`config.mk`:
```
export PLATFORM = ihp-sg13g2
export DESIGN_NAME = avalon_multi_distance_interface
export DESIGN_NICKNAME = d
export VERILOG_FILES = /design/src/rtl/avalon_multi_distance_interface.sv
export SDC_FILE = /design/constraint.sdc
export NUM_CORES = 1
export LEC_CHECK = 0
export BUFFER_PORTS_ARGS = -buffer_cell sg13g2_buf_4
export CORE_MARGIN = 22
export CORE_UTILIZATION = 54
export CTS_BUF_LIST = sg13g2_buf_4
export DETAILED_ROUTE_END_ITERATION = 10
export PLACE_DENSITY_LB_ADDON = 0.25
export SYNTH_ARGS = -nofsm -noshare
export SYNTH_HDL_FRONTEND = slang
export SYNTH_SLANG_ARGS = --single-unit
export TNS_END_PERCENT = 100
```
`constraint.sdc`:
```
create_clock -name clk -period 3.5 [get_ports clk]
set_clock_uncertainty 0.1 [all_clocks]
set_input_delay 0 -clock clk [delete_from_list [all_inputs] [get_ports clk]]
set_output_delay 0 -clock clk [all_outputs]
set_load 0.02 [all_outputs]
```
`src/rtl/avalon_multi_distance_interface.sv`:
```
`default_nettype none
// ============================================================================
// Module   : avalon_multi_distance_interface
// Purpose  : Round-robin multi-channel ultrasonic ranger behind an Avalon
//            register window (distance, status, threshold, car count).
// Revision : 1.0  initial release
// ============================================================================
module avalon_multi_distance_interface #(
    parameter int          NUM_CH         = 4,
    parameter logic [15:0] BASE_ADDR      = 16'h0900,
    parameter int          TRIG_CYCLES    = 500,
    parameter int          TIMEOUT_CYCLES = 1500000,
    parameter int          GAP_CYCLES     = 3000000,
    parameter int          CNT_W          = 24,
    parameter int          SHIFT          = 4,
    parameter logic [15:0] THRESH_DEFAULT = 16'h0100
) (
    input  logic              clk,
    input  logic              reset_l,
    input  logic [15:0]       address,
    input  logic              io_select,
    input  logic              write_en,
    input  logic [15:0]       write_data,
    input  logic [NUM_CH-1:0] echo,
    output logic [NUM_CH-1:0] trigger,
    output logic [15:0]       read_data,
    output logic              meas_done
);
    localparam int CH_W = (NUM_CH > 1) ? $clog2(NUM_CH) : 1;
    localparam logic [CNT_W-1:0] TRIG_LAST = CNT_W'(TRIG_CYCLES - 1);
    localparam logic [CNT_W-1:0] TO_LAST   = CNT_W'(TIMEOUT_CYCLES - 1);
    localparam logic [CNT_W-1:0] GAP_LAST  = CNT_W'(GAP_CYCLES - 1);

    typedef enum logic [2:0] {
        S_IDLE      = 3'd0,
        S_TRIG      = 3'd1,
        S_WAIT_RISE = 3'd2,
        S_MEASURE   = 3'd3,
        S_GAP       = 3'd4
    } state_t;

    state_t            state_q;
    logic [CH_W-1:0]   cur_ch_q;
    logic [CNT_W-1:0]  cnt_q;
    logic [NUM_CH-1:0] sync1_q, sync2_q, prev_q;
    logic [NUM_CH-1:0] trigger_q, ctrl_q, new_q, car_q, valid_q, tout_q;
    logic [15:0]       dist_q   [NUM_CH];
    logic [15:0]       thresh_q [NUM_CH];
    logic [15:0]       count_q  [NUM_CH];
    logic [15:0]       read_data_q;
    logic              meas_done_q;

    logic [CH_W-1:0]   nxt_ch_d;
    logic              nxt_ok_d;
    logic              echo_s_d, rise_d, rec_d, rec_to_d, car_d;
    logic [31:0]       shifted_d;
    logic [15:0]       res_dist_d;
    logic [15:0]       off_d, rdata_d;
    logic [CH_W-1:0]   a_ch_d;
    logic              in_ch_d, is_ctrl_d, is_new_d, rd_d, wr_d;

    // Next enabled channel strictly after the current pointer, wrapping.
    always_comb begin
        nxt_ok_d = 1'b0;
        nxt_ch_d = cur_ch_q;
        for (int k = 1; k <= NUM_CH; k++) begin
            if (!nxt_ok_d && ctrl_q[CH_W'((int'(cur_ch_q) + k) % NUM_CH)]) begin
                nxt_ok_d = 1'b1;
                nxt_ch_d = CH_W'((int'(cur_ch_q) + k) % NUM_CH);
            end
        end
    end

    assign echo_s_d   = sync2_q[cur_ch_q];
    assign rise_d     = sync2_q[cur_ch_q] & ~prev_q[cur_ch_q];
    assign shifted_d  = 32'(cnt_q) >> SHIFT;
    assign res_dist_d = rec_to_d ? 16'hFFFF :
                        (shifted_d > 32'h0000_FFFF) ? 16'hFFFF : shifted_d[15:0];
    assign car_d      = !rec_to_d && (res_dist_d < thresh_q[cur_ch_q]);

    always_comb begin
        rec_d    = 1'b0;
        rec_to_d = 1'b0;
        case (state_q)
            S_WAIT_RISE: if (!rise_d && cnt_q == TO_LAST) begin
                rec_d    = 1'b1;
                rec_to_d = 1'b1;
            end
            S_MEASURE: begin
                if (!echo_s_d) begin
                    rec_d = 1'b1;
                end else if (cnt_q == TO_LAST) begin
                    rec_d    = 1'b1;
                    rec_to_d = 1'b1;
                end
            end
            default: ;
        endcase
    end

    assign off_d     = address - BASE_ADDR;
    assign in_ch_d   = off_d < 16'(16 * NUM_CH);
    assign a_ch_d    = off_d[CH_W+3:4];
    assign is_ctrl_d = off_d == 16'h0100;
    assign is_new_d  = off_d == 16'h0104;
    assign rd_d      = io_select & ~write_en;
    assign wr_d      = io_select & write_en;

    always_comb begin
        rdata_d = '0;
        if (in_ch_d) begin
            case (off_d[3:0])
                4'h0:    rdata_d = dist_q[a_ch_d];
                4'h4:    rdata_d = {14'b0, tout_q[a_ch_d], valid_q[a_ch_d]};
                4'h8:    rdata_d = thresh_q[a_ch_d];
                4'hC:    rdata_d = count_q[a_ch_d];
                default: rdata_d = '0;
            endcase
        end else if (is_ctrl_d) begin
            rdata_d[NUM_CH-1:0] = ctrl_q;
        end else if (is_new_d) begin
            rdata_d[NUM_CH-1:0] = new_q;
        end
    end

    // Statement order matters: NEW read-clear precedes the record (set wins),
    // and the COUNT write-clear follows it (clear wins).
    always_ff @(posedge clk) begin
        if (!reset_l) begin
            state_q     <= S_IDLE;
            cur_ch_q    <= CH_W'(NUM_CH - 1);
            cnt_q       <= '0;
            sync1_q     <= '0;
            sync2_q     <= '0;
            prev_q      <= '0;
            trigger_q   <= '0;
            ctrl_q      <= '1;
            new_q       <= '0;
            car_q       <= '0;
            valid_q     <= '0;
            tout_q      <= '0;
            read_data_q <= '0;
            meas_done_q <= 1'b0;
            for (int i = 0; i < NUM_CH; i++) begin
                dist_q[i]   <= '0;
                thresh_q[i] <= THRESH_DEFAULT;
                count_q[i]  <= '0;
            end
        end else begin
            sync1_q     <= echo;
            sync2_q     <= sync1_q;
            prev_q      <= sync2_q;
            meas_done_q <= 1'b0;

            if (rd_d) begin
                read_data_q <= rdata_d;
                if (is_new_d) new_q <= '0;
            end

            case (state_q)
                S_IDLE: if (nxt_ok_d) begin
                    cur_ch_q  <= nxt_ch_d;
                    trigger_q <= NUM_CH'(1) << nxt_ch_d;
                    cnt_q     <= '0;
                    state_q   <= S_TRIG;
                end
                S_TRIG: begin
                    if (cnt_q == TRIG_LAST) begin
                        trigger_q <= '0;
                        cnt_q     <= '0;
                        state_q   <= S_WAIT_RISE;
                    end else begin
                        cnt_q <= cnt_q + CNT_W'(1);
                    end
                end
                S_WAIT_RISE: begin
                    if (rise_d) begin
                        cnt_q   <= '0;
                        state_q <= S_MEASURE;
                    end else begin
                        cnt_q <= cnt_q + CNT_W'(1);
                    end
                end
                S_MEASURE: cnt_q <= cnt_q + CNT_W'(1);
                S_GAP: begin
                    if (cnt_q == GAP_LAST) begin
                        state_q <= S_IDLE;
                    end else begin
                        cnt_q <= cnt_q + CNT_W'(1);
                    end
                end
                default: state_q <= S_IDLE;
            endcase

            if (rec_d) begin
                dist_q[cur_ch_q]  <= res_dist_d;
                valid_q[cur_ch_q] <= 1'b1;
                tout_q[cur_ch_q]  <= rec_to_d;
                new_q[cur_ch_q]   <= 1'b1;
                car_q[cur_ch_q]   <= car_d;
                meas_done_q       <= 1'b1;
                if (car_d && !car_q[cur_ch_q] && count_q[cur_ch_q] != 16'hFFFF)
                    count_q[cur_ch_q] <= count_q[cur_ch_q] + 16'd1;
                cnt_q   <= '0;
                state_q <= S_GAP;
            end

            if (wr_d) begin
                if (in_ch_d && off_d[3:0] == 4'h8) thresh_q[a_ch_d] <= write_data;
                if (in_ch_d && off_d[3:0] == 4'hC) count_q[a_ch_d]  <= '0;
                if (is_ctrl_d) ctrl_q <= write_data[NUM_CH-1:0];
            end
        end
    end

    assign trigger   = trigger_q;
    assign read_data = read_data_q;
    assign meas_done = meas_done_q;

endmodule
`default_nettype wire

```
`ihp-sg13g2_excerpts/config.mk`:
```
# From ihp-sg13g2/config.mk (excerpt)
# A value set with ?= is a default, which the design's own settings replace.
export DONT_USE_CELLS += \
sg13g2_lgcp_1 \
sg13g2_sighold \
sg13g2_slgcp_1 \
sg13g2_dfrbp_2
export MIN_ROUTING_LAYER    ?= Metal2
export MAX_ROUTING_LAYER    ?= Metal5
```
`ihp-sg13g2_excerpts/tech.lef`:
```
# From ihp-sg13g2/lef/sg13g2_tech.lef (excerpt)
LAYER Metal2
  TYPE ROUTING ;
  DIRECTION VERTICAL ;
  PITCH 0.48 ;
  WIDTH 0.20 ;
END Metal2
LAYER Metal3
  TYPE ROUTING ;
  DIRECTION HORIZONTAL ;
  PITCH 0.42 ;
  WIDTH 0.20 ;
END Metal3
LAYER Metal4
  TYPE ROUTING ;
  DIRECTION VERTICAL ;
  PITCH 0.48 ;
  WIDTH 0.20 ;
END Metal4
LAYER Metal5
  TYPE ROUTING ;
  DIRECTION HORIZONTAL ;
  PITCH 0.42 ;
  WIDTH 0.20 ;
END Metal5
# From ihp-sg13g2/lef/sg13g2_stdcell.lef (excerpt)
SITE CoreSite
  CLASS CORE ;
  SIZE 0.48 BY 3.78 ;
END CoreSite
```
`ihp-sg13g2_excerpts/setRC.tcl`:
```
# From ihp-sg13g2/setRC.tcl (excerpt)
# Resistance in kohm and capacitance in pF, per um of wire. Final timing uses extracted values instead.
set_layer_rc -layer Metal2 -resistance 2.53519E-03 -capacitance 1.69121E-04
set_layer_rc -layer Metal3 -resistance 1.54329E-03 -capacitance 1.82832E-04
set_layer_rc -layer Metal4 -resistance 6.31424E-04 -capacitance 1.66454E-04
set_layer_rc -layer Metal5 -resistance 6.84051E-04 -capacitance 8.57431E-05
set_wire_rc -signal -resistance 2.07259E-03 -capacitance 1.73072E-04
set_wire_rc -clock -resistance 2.48603E-03 -capacitance 1.44812E-04
```
`ihp-sg13g2_excerpts/cells.lib`:
```
/* Parts of the Liberty data used for synthesis and timing (excerpt, values as in the source). It
   holds, for a selection of cell families, the type with the most instances after synthesis (run
   1). It also covers part of the worst setup path after layout (run 1). Some of that path's arcs
   have their delay table, with only the index points near the path's slews and loads. Where several
   tables fit an arc's edges, the slowest sets its delay; tables that set no delay on this path are
   left out. Other cells, attributes and tables are omitted. */
/* ihp-sg13g2/lib/sg13g2_stdcell_typ_1p20V_25C.lib */
library (sg13g2_stdcell_typ_1p20V_25C) {
  delay_model : table_lookup;
  capacitive_load_unit (1,pf);
  leakage_power_unit : "1pW";
  time_unit : "1ns";
  voltage_unit : "1V";
  nom_temperature : 25;
  nom_voltage : 1.2;
  operating_conditions (sg13g2_stdcell_typ_1p20V_25C) {
    process : 1;
    temperature : 25;
    voltage : 1.2;
  }
  lu_table_template (TIMING_DELAY_7x7ds1) {
    variable_1 : input_net_transition;
    variable_2 : total_output_net_capacitance;
  }
  cell (sg13g2_and3_1) {
    area : 12.7008;
    pin (X) {
      direction : "output";
      function : "(A*B*C)";
      timing () {
        related_pin : "C";
        timing_sense : positive_unate;
        timing_type : combinational;
        cell_fall (TIMING_DELAY_7x7ds1) {
          index_1 ("0.0186, 0.0966");
          index_2 ("0.001, 0.0234, 0.039");
          values ( \
            "0.0691248, 0.127808, 0.163167", \
            "0.107598, 0.167, 0.202496" \
          );
        }
      }
    }
    pin (A) {
      direction : "input";
      capacitance : 0.00253572;
    }
    pin (B) {
      direction : "input";
      capacitance : 0.00251441;
    }
    pin (C) {
      direction : "input";
      capacitance : 0.00252248;
    }
  }
  cell (sg13g2_buf_4) {
    area : 14.5152;
    pin (X) {
      direction : "output";
      function : "A";
      timing () {
        related_pin : "A";
        timing_sense : positive_unate;
        timing_type : combinational;
        cell_rise (TIMING_DELAY_7x7ds1) {
          index_1 ("0.174, 0.3294, 0.6408");
          index_2 ("0.001, 0.0936, 0.156");
          values ( \
            "0.142069, 0.221334, 0.264958", \
            "0.186016, 0.270647, 0.313167", \
            "0.250398, 0.343617, 0.387176" \
          );
        }
      }
    }
    pin (A) {
      direction : "input";
      capacitance : 0.00370215;
    }
  }
  cell (sg13g2_dfrbpq_1) {
    area : 48.9888;
    cell_leakage_power : 510.516;
    pin (Q) {
      direction : "output";
      function : "IQ";
      timing () {
        related_pin : "CLK";
        timing_sense : non_unate;
        timing_type : rising_edge;
        cell_rise (TIMING_DELAY_7x7ds1) {
          index_1 ("0.0186, 0.0966");
          index_2 ("0.0648, 0.108, 0.18");
          values ( \
            "0.336742, 0.456284, 0.655461", \
            "0.374646, 0.494267, 0.693571" \
          );
        }
      }
    }
    pin (CLK) {
      direction : "input";
      capacitance : 0.00276968;
    }
    pin (D) {
      direction : "input";
      capacitance : 0.00141962;
    }
    pin (RESET_B) {
      direction : "input";
      capacitance : 0.00508666;
    }
    ff (IQ,IQN) {
      clear : "RESET_B'";
      clocked_on : "CLK";
      next_state : "D";
    }
  }
  cell (sg13g2_mux2_1) {
    area : 18.144;
    pin (X) {
      direction : "output";
      function : "(!S*A0)+(S*A1)";
      timing () {
        related_pin : "S";
        timing_sense : negative_unate;
        timing_type : combinational;
        when : "(A0 * !A1)";
        cell_rise (TIMING_DELAY_7x7ds1) {
          index_1 ("0.0186, 0.0966, 0.174");
          index_2 ("0.001, 0.0234");
          values ( \
            "0.115562, 0.184804", \
            "0.148863, 0.218209", \
            "0.169573, 0.238893" \
          );
        }
      }
    }
    pin (A0) {
      direction : "input";
      capacitance : 0.00278055;
    }
    pin (A1) {
      direction : "input";
      capacitance : 0.00288461;
    }
    pin (S) {
      direction : "input";
      capacitance : 0.00505031;
    }
  }
  cell (sg13g2_nand2_1) {
    area : 7.2576;
    cell_leakage_power : 81.2456;
    pin (Y) {
      direction : "output";
      function : "!(A*B)";
    }
    pin (A) {
      direction : "input";
      capacitance : 0.00288593;
    }
    pin (B) {
      direction : "input";
      capacitance : 0.00297812;
    }
  }
  cell (sg13g2_nand4_1) {
    area : 10.8864;
    pin (Y) {
      direction : "output";
      function : "!(A*B*C*D)";
      timing () {
        related_pin : "C";
        timing_sense : negative_unate;
        timing_type : combinational;
        cell_fall (TIMING_DELAY_7x7ds1) {
          index_1 ("0.0966, 0.174");
          index_2 ("0.001, 0.0234, 0.039");
          values ( \
            "0.10484, 0.287102, 0.410026", \
            "0.122763, 0.31317, 0.436788" \
          );
        }
      }
    }
    pin (A) {
      direction : "input";
      capacitance : 0.00287103;
    }
    pin (B) {
      direction : "input";
      capacitance : 0.00301034;
    }
    pin (C) {
      direction : "input";
      capacitance : 0.00302907;
    }
    pin (D) {
      direction : "input";
      capacitance : 0.00299934;
    }
  }
  cell (sg13g2_nor2_1) {
    area : 7.2576;
    cell_leakage_power : 82.9235;
    pin (Y) {
      direction : "output";
      function : "!(A+B)";
    }
    pin (A) {
      direction : "input";
      capacitance : 0.00304068;
    }
    pin (B) {
      direction : "input";
      capacitance : 0.00291906;
    }
  }
  cell (sg13g2_nor2_2) {
    area : 10.8864;
    pin (Y) {
      direction : "output";
      function : "!(A+B)";
      timing () {
        related_pin : "B";
        timing_sense : negative_unate;
        timing_type : combinational;
        cell_rise (TIMING_DELAY_7x7ds1) {
          index_1 ("0.0966, 0.174, 0.3294");
          index_2 ("0.0234, 0.039, 0.0648");
          values ( \
            "0.133242, 0.179925, 0.255235", \
            "0.161613, 0.212425, 0.289809", \
            "0.204997, 0.266687, 0.354271" \
          );
        }
      }
    }
    pin (A) {
      direction : "input";
      capacitance : 0.00580332;
    }
    pin (B) {
      direction : "input";
      capacitance : 0.00560432;
    }
  }
  cell (sg13g2_o21ai_1) {
    area : 9.072;
    cell_leakage_power : 126.64;
    pin (Y) {
      direction : "output";
      function : "!((A1+A2)*B1)";
    }
    pin (A1) {
      direction : "input";
      capacitance : 0.00337155;
    }
    pin (A2) {
      direction : "input";
      capacitance : 0.0033406;
    }
    pin (B1) {
      direction : "input";
      capacitance : 0.00320963;
    }
  }
  cell (sg13g2_or3_1) {
    area : 12.7008;
    pin (X) {
      direction : "output";
      function : "(A+B+C)";
      timing () {
        related_pin : "A";
        timing_sense : positive_unate;
        timing_type : combinational;
        cell_fall (TIMING_DELAY_7x7ds1) {
          index_1 ("0.0186, 0.0966");
          index_2 ("0.001, 0.0234");
          values ( \
            "0.132965, 0.207909", \
            "0.159973, 0.235072" \
          );
        }
      }
    }
    pin (A) {
      direction : "input";
      capacitance : 0.00259423;
    }
    pin (B) {
      direction : "input";
      capacitance : 0.00252763;
    }
    pin (C) {
      direction : "input";
      capacitance : 0.00240308;
    }
  }
}
```
**The excerpt's cells in the synthesized netlist (run 1)**

Instances and area:

| cell | count | area of all instances (um^2) |
|---|---|---|
| dfrbpq_1 | 276 | 13520.9 |
| nor2_1 | 214 | 1553.1 |
| o21ai_1 | 104 | 943.5 |
| nand2_1 | 103 | 747.5 |
| mux2_1 | 68 | 1233.8 |
| nand4_1 | 14 | 152.4 |
| buf_4 | 11 | 159.7 |
| and3_1 | 7 | 88.9 |
| nor2_2 | 6 | 65.3 |
| or3_1 | 1 | 12.7 |
| types not in the excerpt (28) | 824 | 10526.1 |
| all cells | 1628 | 29004.0 |

**Worst setup path after layout (run 1), arc by arc**

Extracted parasitics: loads include the wires, and delays are computed at the effective capacitance, not at the whole load.

- Kind: register to register
- Launch clock arrival: 0.4196 ns

Arc by arc:

| cell | pins | edges | wire delay to the input (ns) | input transition (ns) | fanout | load (pF) | arc delay (ns) | arrival at the output (ns) |
|---|---|---|---|---|---|---|---|---|
| dfrbpq_1 | CLK->Q | rise->rise | 0.0000 | 0.0505 | 8 | 0.0876 | 0.4147 | 0.8344 |
| buf_4 | A->X | rise->rise | 0.0017 | 0.3571 | 7 | 0.0671 | 0.2514 | 1.0875 |
| buf_1 | A->X | rise->rise | 0.0020 | 0.0912 | 8 | 0.0898 | 0.3307 | 1.4202 |
| mux4_1 | S0->X | rise->rise | 0.0019 | 0.3682 | 4 | 0.0203 | 0.3140 | 1.7361 |
| nand4_1 | C->Y | rise->fall | 0.0002 | 0.1077 | 1 | 0.0069 | 0.1558 | 1.8921 |
| nor2_2 | B->Y | fall->rise | 0.0001 | 0.1142 | 4 | 0.0257 | 0.1465 | 2.0386 |
| nand2_2 | B->Y | rise->fall | 0.0004 | 0.1481 | 3 | 0.0131 | 0.0991 | 2.1381 |
| or3_1 | A->X | fall->fall | 0.0001 | 0.0647 | 4 | 0.0161 | 0.1996 | 2.3378 |
| and3_1 | C->X | fall->fall | 0.0001 | 0.0744 | 2 | 0.0098 | 0.1199 | 2.4578 |
| and2_1 | B->X | fall->fall | 0.0001 | 0.0425 | 8 | 0.0620 | 0.2142 | 2.6720 |
| buf_1 | A->X | fall->fall | 0.0012 | 0.1964 | 8 | 0.0501 | 0.2270 | 2.9002 |
| mux2_1 | S->X | fall->rise | 0.0013 | 0.1604 | 1 | 0.0038 | 0.1746 | 3.0761 |

- Data arrival time: 3.0761 ns
- Data required time: 3.6846 ns
- Path slack: 0.6085 ns

==> results of run 1 <==
[worst paths after layout]
kind	startpoint	end	cells past startpoint
setup reg to reg	flip-flop	count_q[2][4]	11
hold reg to reg	sync1_q[1]	sync2_q[1]	1
hold / removal	address[8]	read_data[3]	6
setup / recovery	flip-flop	count_q[2][4]	11
[sequential cells by signal (all words and copies together) (netlist names), named ones only]
register,flops
car_q,4
valid_q,4
count_q,64
sync2_q,4
state_q,3
dist_q,64
cnt_q,24
tout_q,4
trigger,4
prev_q,4
ctrl_q,4
new_q,4
meas_done,1
read_data,16
thresh_q,64
sync1_q,4
cur_ch_q,2
[where the power goes]
part           total (mW)  internal, mW  switching (mW)
Sequential           4.49          4.41          0.0849
Clock                1.52         0.713           0.808
Combinational        1.14         0.649           0.486
Total                7.15          5.77            1.38
[layer usage]
layer	share of wire	wire length (microns)	global-route usage	vias up
Metal4	0.047	2755	0.006171	11
Metal2	0.54	31790	0.2615	5759
Metal5	0.0037	219	0.0009910	-
Metal1	-	-	-	6511
Metal3	0.41	24260	0.1492	360
[worst max-delay path: cells and delay by family, from the launching register on]
kind	cells	cell delay [ns]
and+or+nand+nor	6	0.94
DFF	1	0.41
muxes	2	0.48
buffers and inverters	3	0.81
[through the flow]
stage / util / setup slack, ns
2_1_floorplan: - / 1.519
3_3_place_gp: 0.5822 / 0.7038
3_5_place_dp: 0.5822 / 0.6581
4_1_cts: 0.6148 / 0.6278
5_1_grt: 0.6179 / 0.4445
6_report: 0.6179 / 0.6085
[cell type report]
type | count | area [sq um] | area share
Inverter | 95 | 517.1 | 0.01569
Clock buffer | 65 | 943.5 | 0.02862
Tie cell | 276 | 2003 | 0.06077
Multi-Input combinational cell | 1082 | 13030 | 0.3954
Sequential cell | 276 | 13520 | 0.4102
Timing Repair Buffer | 259 | 2751 | 0.08345
Clock inverter | 32 | 194.1 | 0.005890
[cells in the final DEF (no fill, tap or decap), types with 8 or more instances in the layout]
cell type      count
and2_1            72
o21ai_1          104
dfrbpq_1         276
nor4_1            12
dlygate4sd3_1     47
buf_4            126
a21o_1             9
xor2_1            17
or4_1             18
tiehi            276
nand2b_1          28
mux4_1            87
xnor2_1           21
a22oi_1           27
inv_1            118
nor2_1           214
inv_2              8
buf_1            150
a21oi_1           93
mux2_1            68
nor3_1            65
nor2b_1           16
nand2_1          103
nand3_1           69
nand4_1           14
[cell families after synthesis]
kind of cell | Yosys count | share of synthesized area
simple gates | 648 | 0.1938
mux | 155 | 0.1568
buf+inv | 269 | 0.08426
xor+xnor | 38 | 0.01902
flops | 276 | 0.4662
compound gates | 241 | 0.07966
other cells | 1 | 0.0002502
==> impl_table.tex, run 1 <==
\begin{tabular}{lr}
\hline
Metric & Value \\
\hline
\multicolumn{2}{l}{\textbf{Run status}} \\
\quad Status & complete, no violations \\
\multicolumn{2}{l}{\textbf{Clocking}} \\
\quad Hold buffers post-CTS & 37 \\
\quad Post-CTS resize count & 0 \\
\quad Setup repair bufs after CTS & 0 \\
\quad Total clock buffers created by CTS & 58 \\
\quad Clock tree from TritonCTS & done \\
\quad Number of sinks on the clock net & about 280 \\
\quad Maximum count of clock buffers along a single path & 3 \\
\quad Cell at the root of the clock tree & buf\_4 \\
\quad Clock edge transition at the registers on the reported setup and hold paths & roughly 0.05 ns \\
\quad Depth of the CTS H-tree & 3 \\
\quad Insertion delay to the later sink of the worst-skew pair & 0.42 ns \\
\multicolumn{2}{l}{\textbf{Synthesis}} \\
\quad Number of library cell types mapped by synthesis & 38 \\
\quad Number of flip-flops and latches in the synthesized netlist & $\sim$280 \\
\quad Synth cell count leaders & dfrbpq\_1, nor2\_1, o21ai\_1 \\
\quad Post-Synthesis Cells & 1628 \\
\quad Warnings, synthesis & 1 \\
\quad Cell type with the highest aggregate area in the netlist & dfrbpq\_1 \\
\quad Area share of the largest cell type after synthesis & 0.4662 \\
\quad Summed instance area of the synthesized netlist & slightly below 30000 sq um \\
\quad Most common cell in the netlist & dfrbpq\_1 \\
\quad Post-synthesis sequential area ratio & 0.4662 \\
\quad Post-Synthesis Mean Instance Area & around 18 sq um \\
\quad Synth top area cells & dfrbpq\_1, mux4\_1, nor2\_1 \\
\quad Leading register cell type out of synthesis & dfrbpq\_1 \\
\multicolumn{2}{l}{\textbf{Timing}} \\
\quad Pins over their fanout limit & 0 \\
\quad Minimum clock period after layout & roughly 2.9 ns \\
\quad Fmax & between 300 and 400 MHz \\
\quad Transition time at the pin with the least slew margin & around 0.56 ns \\
\quad Minimum hold slack & just under 0.03 ns \\
\quad RSZ-0062 raised after global routing & no \\
\quad Final Setup Violations & 0 \\
\quad Worst-case headroom to the max-slew limit & 0.7751 \\
\quad Final-report max-slew violation count & 0 \\
\quad Final sum of negative setup slack & 0 ns \\
\quad Final Hold Fails & 0 \\
\quad Post-route fraction of the period consumed by the critical path & 0.8261 \\
\multicolumn{2}{l}{\textbf{Critical path}} \\
\quad Kind of end point of the critical path & flip-flop \\
\quad Crit path kind & flip-flop to flip-flop \\
\quad Maximum fanout along the worst path & 8 \\
\quad Arr. time, crit path & 3.08 ns \\
\quad Maximum cell stage delay along the critical path & between 0.4 and 0.5 ns \\
\quad Required time worst endpoint & 3.68 ns \\
\quad Worst-path cell with the longest stage delay & dfrbpq\_1 \\
\quad Most frequent CP cell & buf\_1 \\
\quad Sort of element at the start of the critical path & flip-flop \\
\quad Worst setup slack for register-to-register paths & about 0.61 ns \\
\quad Crit-path cells & buf\_4 -> buf\_1 -> mux4\_1 -> nand4\_1 -> nor2\_2 -> nand2\_2 -> or3\_1 -> and3\_1 -> and2\_1 -> buf\_1 -> mux2\_1 \\
\multicolumn{2}{l}{\textbf{Floorplanning}} \\
\quad Overall die area & roughly 76000 sq um \\
\quad Placement row count & between 60 and 70 \\
\quad Tapcells & 0 \\
\quad Starting utilization of the core area & 0.5437 \\
\quad Ports placed on the boundary & 61 \\
\quad DIE HEIGHT & approximately 280 microns \\
\quad Core ar. & $\sim$53000 sq um \\
\quad Horiz. Die Dim & about 280 microns \\
\multicolumn{2}{l}{\textbf{Pwr}} \\
\quad Pwr/cell area & $\sim$220 nW/um\^{}2 \\
\quad Tot Pwr & $\sim$7.2 mW \\
\quad Maximum VDD drop & $\sim$5500 uV \\
\quad Static leakage & approximately 1400 nW \\
\multicolumn{2}{l}{\textbf{Final layout}} \\
\quad Layout cell share with drive strength beyond 1 & 0.07290 \\
\quad Post-route cell area & between 30000 and 40000 sq um \\
\quad Filler Cells Inserted & 2719 \\
\quad Area growth from synthesis to layout & 13.64\% \\
\quad Diode count & 0 \\
\quad Count of nets after finishing & approximately 2.1k \\
\quad Non-Filler Instances & 2085 \\
\multicolumn{2}{l}{\textbf{GRT}} \\
\quad Overflow left after global routing & 0 \\
\quad GRT Total Usage & 0.1013 \\
\quad Largest net degree at the start of global routing & 9 \\
\quad Via count of the first global-routing pass & between 10k and 15k \\
\quad First-pass GRT wire length & between 90000 and 100000 microns \\
\quad Initial antenna violation count & 0 \\
\multicolumn{2}{l}{\textbf{Routing}} \\
\quad Number of antenna-violating nets in the routed design & 0 \\
\quad Drt first pass iters & 5 \\
\quad Vias & $\sim$13k \\
\quad Number of remaining DRC errors & 0 \\
\quad Initial DRC Count & just over 900 \\
\quad Final routed wirelength across all metal layers & about 59000 microns \\
\quad Routed WL per cell & 28.31 microns \\
\quad Vias/cell & 6.063 \\
\multicolumn{2}{l}{\textbf{Placement}} \\
\quad Count of input and output buffers & 60 \\
\quad Instance area at placement & just over 30000 sq um \\
\quad Global placer's final weighted congestion & between 0.5 and 0.6 \\
\quad HPWL after DPL & around 46000 microns \\
\quad Total placed cells including tap cells & about 1.9k \\
\multicolumn{2}{l}{\textbf{Worst hold path}} \\
\quad Hold Crit Class & input port to flip-flop \\
\multicolumn{2}{l}{\textbf{Run}} \\
\quad Reported max-cap violation count & 0 \\
\hline
\end{tabular}
Power figures use the tool's default switching activity.
==> run 2, diff against run 1 <==
Clock period 3.5 ns to 2.72 ns, I/O delays scaled along.
==> run 2 against run 1 <==
  * Register-to-register slack got worse by 0.37 ns
  * Total power grew 29%
  * Clock-buffer cell count unchanged
  * Final area barely moved
  * Sequential cell count unchanged
  * Combinational power rose by 31%
  * Sequential power is 28% higher
  * Routed wire length fell by 1.6%
  * Via count grew 0.87%
  * Utilization about the same
  * Global-route usage decreased by 0.15 points
  * Highest routed layer unchanged
==> impl_table.tex, run 2 (same netlist as run 1, synthesis figures left out) <==
\begin{tabular}{lr}
\hline
Metric & Value \\
\hline
\multicolumn{2}{l}{\textbf{Final layout}} \\
\quad Non-Filler Instances & 2089 (was 2085) \\
\quad Count of nets after finishing & 2094 (was 2088) \\
\quad Layout cell share with drive strength beyond 1 & 0.07946 (was 0.07290) \\
\quad Registers with the most flip-flops & count\_q (64), dist\_q (64), thresh\_q (64) (unchanged) \\
\quad Top library cells by usage in the layout, fill and taps aside & dfrbpq\_1, tiehi, nor2\_1, buf\_1, buf\_4 (unchanged) \\
\quad Area growth from synthesis to layout & 13.57\% (was 13.64\%) \\
\quad Diode count & 0 (unchanged) \\
\multicolumn{2}{l}{\textbf{Critical path}} \\
\quad Arr. time, crit path & 2.64 ns (was 3.08 ns) \\
\quad Sort of element at the start of the critical path & flip-flop (unchanged) \\
\quad Path depth of the worst reg2reg path & 11 (unchanged) \\
\quad Maximum fanout along the worst path & 8 (unchanged) \\
\quad Crit path kind & flip-flop to flip-flop (unchanged) \\
\quad Required time worst endpoint & 2.88 ns (was 3.68 ns) \\
\quad Kind of end point of the critical path & flip-flop (unchanged) \\
\multicolumn{2}{l}{\textbf{Routing}} \\
\quad Vias & 12.75k (was 12.64k) \\
\quad Vias/cell & 6.104 (was 6.063) \\
\quad Number of remaining DRC errors & 0 (unchanged) \\
\quad Routed WL per cell & 27.81 microns (was 28.31 microns) \\
\quad Final routed wirelength across all metal layers & 58090 microns (was 59020 microns) \\
\quad Initial DRC Count & 722 (was 910) \\
\quad Number of antenna-violating nets in the routed design & 0 (unchanged) \\
\quad Drt first pass iters & 5 (unchanged) \\
\multicolumn{2}{l}{\textbf{Floorplanning}} \\
\quad Horiz. Die Dim & 275.8 microns (unchanged) \\
\quad DIE HEIGHT & 275.8 microns (unchanged) \\
\quad Ports placed on the boundary & 61 (unchanged) \\
\quad Core ar. & 53350 sq um (unchanged) \\
\quad Starting utilization of the core area & 0.5437 (unchanged) \\
\quad Tapcells & 0 (unchanged) \\
\quad Placement row count & 61 (unchanged) \\
\quad Overall die area & 76040 sq um (unchanged) \\
\multicolumn{2}{l}{\textbf{Clocking}} \\
\quad Number of sinks on the clock net & 276 (unchanged) \\
\quad Maximum count of clock buffers along a single path & 3 (unchanged) \\
\quad Clock edge transition at the registers on the reported setup and hold paths & 0.05 ns (about the same) \\
\quad Depth of the CTS H-tree & 3 (unchanged) \\
\quad Setup repair bufs after CTS & 0 (unchanged) \\
\quad Insertion delay to the later sink of the worst-skew pair & 0.41 ns (was 0.42 ns) \\
\quad Clock tree from TritonCTS & done (unchanged) \\
\quad Cell at the root of the clock tree & buf\_4 (unchanged) \\
\quad Total clock buffers created by CTS & 60 (was 58) \\
\multicolumn{2}{l}{\textbf{Timing}} \\
\quad Pins over their fanout limit & 0 (unchanged) \\
\quad Fmax & 402.4 MHz (was 345.8 MHz) \\
\quad Final Hold Fails & 0 (unchanged) \\
\quad Worst-case headroom to the max-slew limit & 0.8149 (was 0.7751) \\
\quad RSZ-0062 raised after global routing & no (unchanged) \\
\quad Final-report max-slew violation count & 0 (unchanged) \\
\quad Post-route fraction of the period consumed by the critical path & 0.9136 (was 0.8261) \\
\quad Final Setup Violations & 0 (unchanged) \\
\quad Final sum of negative setup slack & 0 ns (unchanged) \\
\quad Transition time at the pin with the least slew margin & 0.4641 ns (was 0.5640 ns) \\
\quad Minimum clock period after layout & 2.485 ns (was 2.892 ns) \\
\multicolumn{2}{l}{\textbf{Placement}} \\
\quad Total placed cells including tap cells & 1955 (was 1941) \\
\quad HPWL after DPL & 45610 microns (was 46010 microns) \\
\quad Global placer's final weighted congestion & 0.5069 (was 0.5065) \\
\quad Count of input and output buffers & 60 (unchanged) \\
\multicolumn{2}{l}{\textbf{Pwr}} \\
\quad Maximum VDD drop & 5983 uV (was 5536 uV) \\
\quad Pwr/cell area & 279.3 nW/um\^{}2 (was 216.9 nW/um\^{}2) \\
\quad Static leakage & 1432 nW (was 1426 nW) \\
\multicolumn{2}{l}{\textbf{GRT}} \\
\quad Overflow left after global routing & 0 (unchanged) \\
\quad GRT Total Usage & 0.09979 (was 0.1013) \\
\quad Largest net degree at the start of global routing & 9 (unchanged) \\
\quad First-pass GRT wire length & 89730 microns (was 90660 microns) \\
\quad Initial antenna violation count & 0 (unchanged) \\
\quad Via count of the first global-routing pass & 12.77k (was 12.86k) \\
\multicolumn{2}{l}{\textbf{Worst hold path}} \\
\quad Hold Path Stages & 4 (was 6) \\
\quad Hold Crit Class & input port to flip-flop (unchanged) \\
\multicolumn{2}{l}{\textbf{Run}} \\
\quad Reported max-cap violation count & 0 (unchanged) \\
\multicolumn{2}{l}{\textbf{Run status}} \\
\quad Status & complete, no violations (unchanged) \\
\hline
\end{tabular}
## run 2: cell types whose count changed in the layout (fill, tap and decap cells not counted)
| cell | previous run | this run |
|---|---|---|
| dlygate4sd3_1 | 47 | 37 |
| buf_2 | 1 | 12 |
| buf_1 | 150 | 152 |
| inv_1 | 118 | 116 |
| inv_2 | 8 | 10 |
| buf_8 | 0 | 1 |
## run 2: path summary, 6_finish.rpt
| check | from | slack, ns | endpoint |
|---|---|---|---|
| max reg2reg | cnt_q[14] | 0.24 | dist_q[3][6] |
| min reg2reg | sync1_q[0] | 0.17 | sync2_q[0] |
| max | cnt_q[14] | 0.24 | dist_q[3][6] |
| min | write_data[9] | 0.04 | thresh_q[3][9] |
## run 2: critical path, cell delays in order, from the launching register on
cell and delay, ns:
dfrbpq_1 0.30, and3_1 0.20, nand4_1 0.17, nor4_2 0.24, a21o_1 0.20, and4_1 0.29, buf_1 0.21, buf_1 0.23
buf_1 0.22, nand2_1 0.09, o21ai_1 0.05, nor2_1 0.06
## run 2: timing repair
item	CTS	global route
endpoints found under the hold margin	118	0
gates resized for setup	0	0
hold buffers	37	0
## run 2: cell type report
type,count,area (sq um)
inverters,95,517.1
fillers,2705,20410
flip-flops and latches,276,13520
multi-input cells,1082,13030
repair buffers,263,2725
tie cells,276,2003
clock buffers,65,943.5
clock inverters,32,197.8
## run 2: per-layer routing
metal,routed length [microns],global-route usage
Metal5,6,0
Metal2,30880,0.2576
Metal3,24510,0.1513
Metal4,2691,0.001812
## run 2: metrics by stage
step | setup slack (ns) | cell area [sq um] | power (mW) | hold WS (ns) | util
2_1_floorplan | 0.7390 | 31000 | 7.116 | -0.008719 | -
3_3_place_gp | 0.3576 | 31200 | 7.252 | 0.05942 | 0.5848
3_5_place_dp | 0.2945 | 31200 | 7.274 | 0.05956 | 0.5848
4_1_cts | 0.2842 | 32940 | 9.192 | 0.01659 | 0.6175
5_1_grt | 0.09046 | 32940 | 9.484 | 0.001929 | 0.6175
6_report | 0.2351 | 32940 | 9.200 | 0.04085 | 0.6175
## run 2: power breakdown
group,switching (mW),total (mW),internal [mW]
Clock,1.03,1.95,0.919
Sequential,0.0875,5.76,5.67
Combinational,0.648,1.49,0.841
==> run 3, diff against run 2 <==
--- a/config.mk
+++ b/config.mk
@@ -12,3 +12,3 @@
 export DETAILED_ROUTE_END_ITERATION = 10
-export PLACE_DENSITY_LB_ADDON = 0.25
+export PLACE_DENSITY_LB_ADDON = 0.05
 export SYNTH_ARGS = -nofsm -noshare
==> constraint.sdc (replaced) <==
create_clock -name clk -period 2.72 [get_ports clk]
set_clock_uncertainty 0.1 [all_clocks]
set_input_delay 0.136 -clock clk [delete_from_list [all_inputs] [get_ports clk]]
set_output_delay 0.136 -clock clk [all_outputs]
set_load 0.02 [all_outputs]
==> run 3 against run 2 <==
  * Fmax up 0.18%
  * Via count down 2.0%
  * Register-to-register slack about the same
  * Routed wire length up 1.7%
  * Non-clock buffer count down 2
  * Die area unchanged
  * Sequential power about the same
  * Sequential share of layout area about the same
  * Clock power up 2%
  * Cell count about the same
  * Setup slack better by 0.0043 ns
  * Largest cell class unchanged
==> impl_table.tex, run 3 (same netlist as run 1, synthesis figures left out) <==
\begin{tabular}{lr}
\hline
Metric & Value \\
\hline
\multicolumn{2}{l}{\textbf{Placement}} \\
\quad Global placer's final weighted congestion & 0.4801 (was 0.5069) \\
\quad DP Worst Slack & 0.2806 ns (was 0.2945 ns) \\
\quad HPWL after DPL & 46990 microns (was 45610 microns) \\
\quad Count of input and output buffers & 60 (unchanged) \\
\multicolumn{2}{l}{\textbf{Routing}} \\
\quad Initial DRC Count & 711 (was 722) \\
\quad Vias/cell & 5.978 (was 6.104) \\
\quad Routed WL per cell & 28.25 microns (was 27.81 microns) \\
\quad Final routed wirelength across all metal layers & 59050 microns (was 58090 microns) \\
\quad Number of remaining DRC errors & 0 (unchanged) \\
\quad Wire length on Metal2 & 31260 microns (was 30880 microns) \\
\quad Vias & 12.50k (was 12.75k) \\
\quad Metal4 WL post-DR & 2268 microns (was 2691 microns) \\
\quad Number of antenna-violating nets in the routed design & 0 (unchanged) \\
\quad Drt first pass iters & 5 (unchanged) \\
\quad Metal3 Wirelength & 25460 microns (was 24510 microns) \\
\multicolumn{2}{l}{\textbf{Worst hold path}} \\
\quad Hold Path Stages & 4 (unchanged) \\
\quad Capture endpoint of the worst hold path & thresh\_q[0][5] (was thresh\_q[3][9]) \\
\quad Worst hold path startpoint & address[4] (was write\_data[9]) \\
\quad Hold Crit Class & input port to flip-flop (unchanged) \\
\multicolumn{2}{l}{\textbf{Pwr}} \\
\quad Pwr/cell area & 281.4 nW/um\^{}2 (was 279.3 nW/um\^{}2) \\
\quad Tot Pwr & 9.265 mW (was 9.200 mW) \\
\quad Maximum VDD drop & 3124 uV (was 5983 uV) \\
\quad Static leakage & 1415 nW (was 1432 nW) \\
\multicolumn{2}{l}{\textbf{Critical path}} \\
\quad Maximum fanout along the worst path & 8 (unchanged) \\
\quad Required time worst endpoint & 2.90 ns (was 2.88 ns) \\
\quad Sort of element at the start of the critical path & flip-flop (unchanged) \\
\quad Crit path kind & flip-flop to flip-flop (unchanged) \\
\quad Worst setup slack for register-to-register paths & 0.24 ns (about the same) \\
\quad Kind of end point of the critical path & flip-flop (unchanged) \\
\quad Endpoint of the lowest-slack register-to-register path & count\_q[2][12] (was dist\_q[3][6]) \\
\quad Arr. time, crit path & 2.66 ns (was 2.64 ns) \\
\quad Path depth of the worst reg2reg path & 12 (was 11) \\
\multicolumn{2}{l}{\textbf{Floorplanning}} \\
\quad Core ar. & 53350 sq um (unchanged) \\
\quad Placement row count & 61 (unchanged) \\
\quad Starting utilization of the core area & 0.5437 (unchanged) \\
\quad DIE HEIGHT & 275.8 microns (unchanged) \\
\quad Ports placed on the boundary & 61 (unchanged) \\
\quad Tapcells & 0 (unchanged) \\
\quad Horiz. Die Dim & 275.8 microns (unchanged) \\
\quad Overall die area & 76040 sq um (unchanged) \\
\multicolumn{2}{l}{\textbf{GRT}} \\
\quad First-pass GRT wire length & 91090 microns (was 89730 microns) \\
\quad GRT Total Usage & 0.1022 (was 0.09979) \\
\quad Via count of the first global-routing pass & 12.82k (was 12.77k) \\
\quad Overflow left after global routing & 0 (unchanged) \\
\quad Initial antenna violation count & 0 (unchanged) \\
\quad Largest net degree at the start of global routing & 9 (unchanged) \\
\multicolumn{2}{l}{\textbf{Clocking}} \\
\quad Cell at the root of the clock tree & buf\_4 (unchanged) \\
\quad Number of sinks on the clock net & 276 (unchanged) \\
\quad Maximum count of clock buffers along a single path & 3 (unchanged) \\
\quad Total clock buffers created by CTS & 59 (was 60) \\
\quad Clock edge transition at the registers on the reported setup and hold paths & 0.05 ns (about the same) \\
\quad Depth of the CTS H-tree & 3 (unchanged) \\
\quad Insertion delay to the later sink of the worst-skew pair & 0.42 ns (was 0.41 ns) \\
\quad Clock tree from TritonCTS & done (unchanged) \\
\multicolumn{2}{l}{\textbf{Timing}} \\
\quad Final-report max-slew violation count & 0 (unchanged) \\
\quad Post-route fraction of the period consumed by the critical path & 0.9120 (was 0.9136) \\
\quad Worst-case headroom to the max-slew limit & 0.7872 (was 0.8149) \\
\quad Minimum clock period after layout & 2.481 ns (was 2.485 ns) \\
\quad Final Worst Setup Slack & 0.2394 ns (was 0.2351 ns) \\
\quad Final Setup Violations & 0 (unchanged) \\
\quad Transition time at the pin with the least slew margin & 0.5337 ns (was 0.4641 ns) \\
\quad Final Hold Fails & 0 (unchanged) \\
\quad RSZ-0062 raised after global routing & no (unchanged) \\
\quad Final sum of negative setup slack & 0 ns (unchanged) \\
\quad Fmax & 403.1 MHz (was 402.4 MHz) \\
\quad Pins over their fanout limit & 0 (unchanged) \\
\multicolumn{2}{l}{\textbf{Final layout}} \\
\quad Area growth from synthesis to layout & 13.52\% (was 13.57\%) \\
\quad Layout cell share with drive strength beyond 1 & 0.08469 (was 0.07946) \\
\quad Diode count & 0 (unchanged) \\
\quad Top library cells by usage in the layout, fill and taps aside & dfrbpq\_1, tiehi, nor2\_1, buf\_1, buf\_4 (unchanged) \\
\quad Count of nets after finishing & 2091 (was 2094) \\
\quad Registers with the most flip-flops & count\_q (64), dist\_q (64), thresh\_q (64) (unchanged) \\
\quad Filler Cells Inserted & 2800 (was 2705) \\
\multicolumn{2}{l}{\textbf{Run status}} \\
\quad Status & complete, no violations (unchanged) \\
\multicolumn{2}{l}{\textbf{Run}} \\
\quad Reported max-cap violation count & 0 (unchanged) \\
\hline
\end{tabular}
## run 3: cell count changes in the layout (fill, tap and decap cells not counted), moves of 2 or more
cell	previous run	this run
buf_8	1	7
buf_2	12	10
inv_4	1	3
dlygate4sd3_1	37	22
inv_2	10	14
inv_1	116	113
buf_1	152	160
## run 3: area by class of cell
class                   instances  area, sq um  area share
tie cells                     276         2003     0.06084
clock inverters                35        232.2    0.007054
clock buffers                  65        943.5     0.02865
inverters                      95        517.1     0.01571
repair buffers                261         2676     0.08128
flip-flops and latches        276        13520      0.4106
multi-input cells            1082        13030      0.3958
## run 3: worst max-delay path by stage
stage / start / end / slack (ns) / cells after the start
after detailed placement: flip-flop / count_q[2][12] / 0.28 / 12
final: flip-flop / count_q[2][12] / 0.24 / 12
after floorplan: flip-flop / count_q[1][14] / 0.74 / 14
after CTS: flip-flop / count_q[2][12] / 0.25 / 12
after global routing: flip-flop / count_q[2][12] / 0.09 / 12
after global placement: flip-flop / count_q[2][12] / 0.32 / 12
## run 3: timing repair
item                                    CTS  global route
endpoints found under the setup margin    0             0
hold endpoints to repair                 76             0
hold buffers                             22             0
resized for setup                         0             0
setup buffers                             0             0
## run 3: worst max-delay path, stage by stage (launching register included)
cell and delay [ns]:
dfrbpq_1 0.37, buf_8 0.17, buf_8 0.09, buf_1 0.14
buf_1 0.19, mux4_1 0.20, and2_1 0.10, nand3_1 0.06
or3_1 0.16, and3_1 0.16, and2_1 0.23, buf_2 0.19
mux2_1 0.18
## run 3: where the power goes
part           total (mW)  switching [mW]  internal, mW
Sequential           5.78           0.113          5.67
Combinational        1.49           0.626         0.868
Clock                1.99            1.05         0.931
## run 3: per-layer routing
| metal | global-route usage | share of wire | vias to the layer above |
|---|---|---|---|
| Metal4 | 0.001019 | 0.038 | 4 |
| Metal3 | 0.1572 | 0.43 | 305 |
| Metal5 | 0 | 0.0010 | - |
| Metal1 | - | - | 6517 |
| Metal2 | 0.2617 | 0.53 | 5669 |
## run 3: metrics by stage
step             util  hold slack [ns]  instance area (sq um)  cells
6_report       0.6172          0.03478                  32930   2090
5_1_grt        0.6172         0.005556                  32930   2090
4_1_cts        0.6172          0.01376                  32930   2090
3_5_place_dp   0.5884           0.1644                  31390   1968
3_3_place_gp   0.5884           0.1555                  31390   1968
2_1_floorplan       -           0.1273                  31000   1903
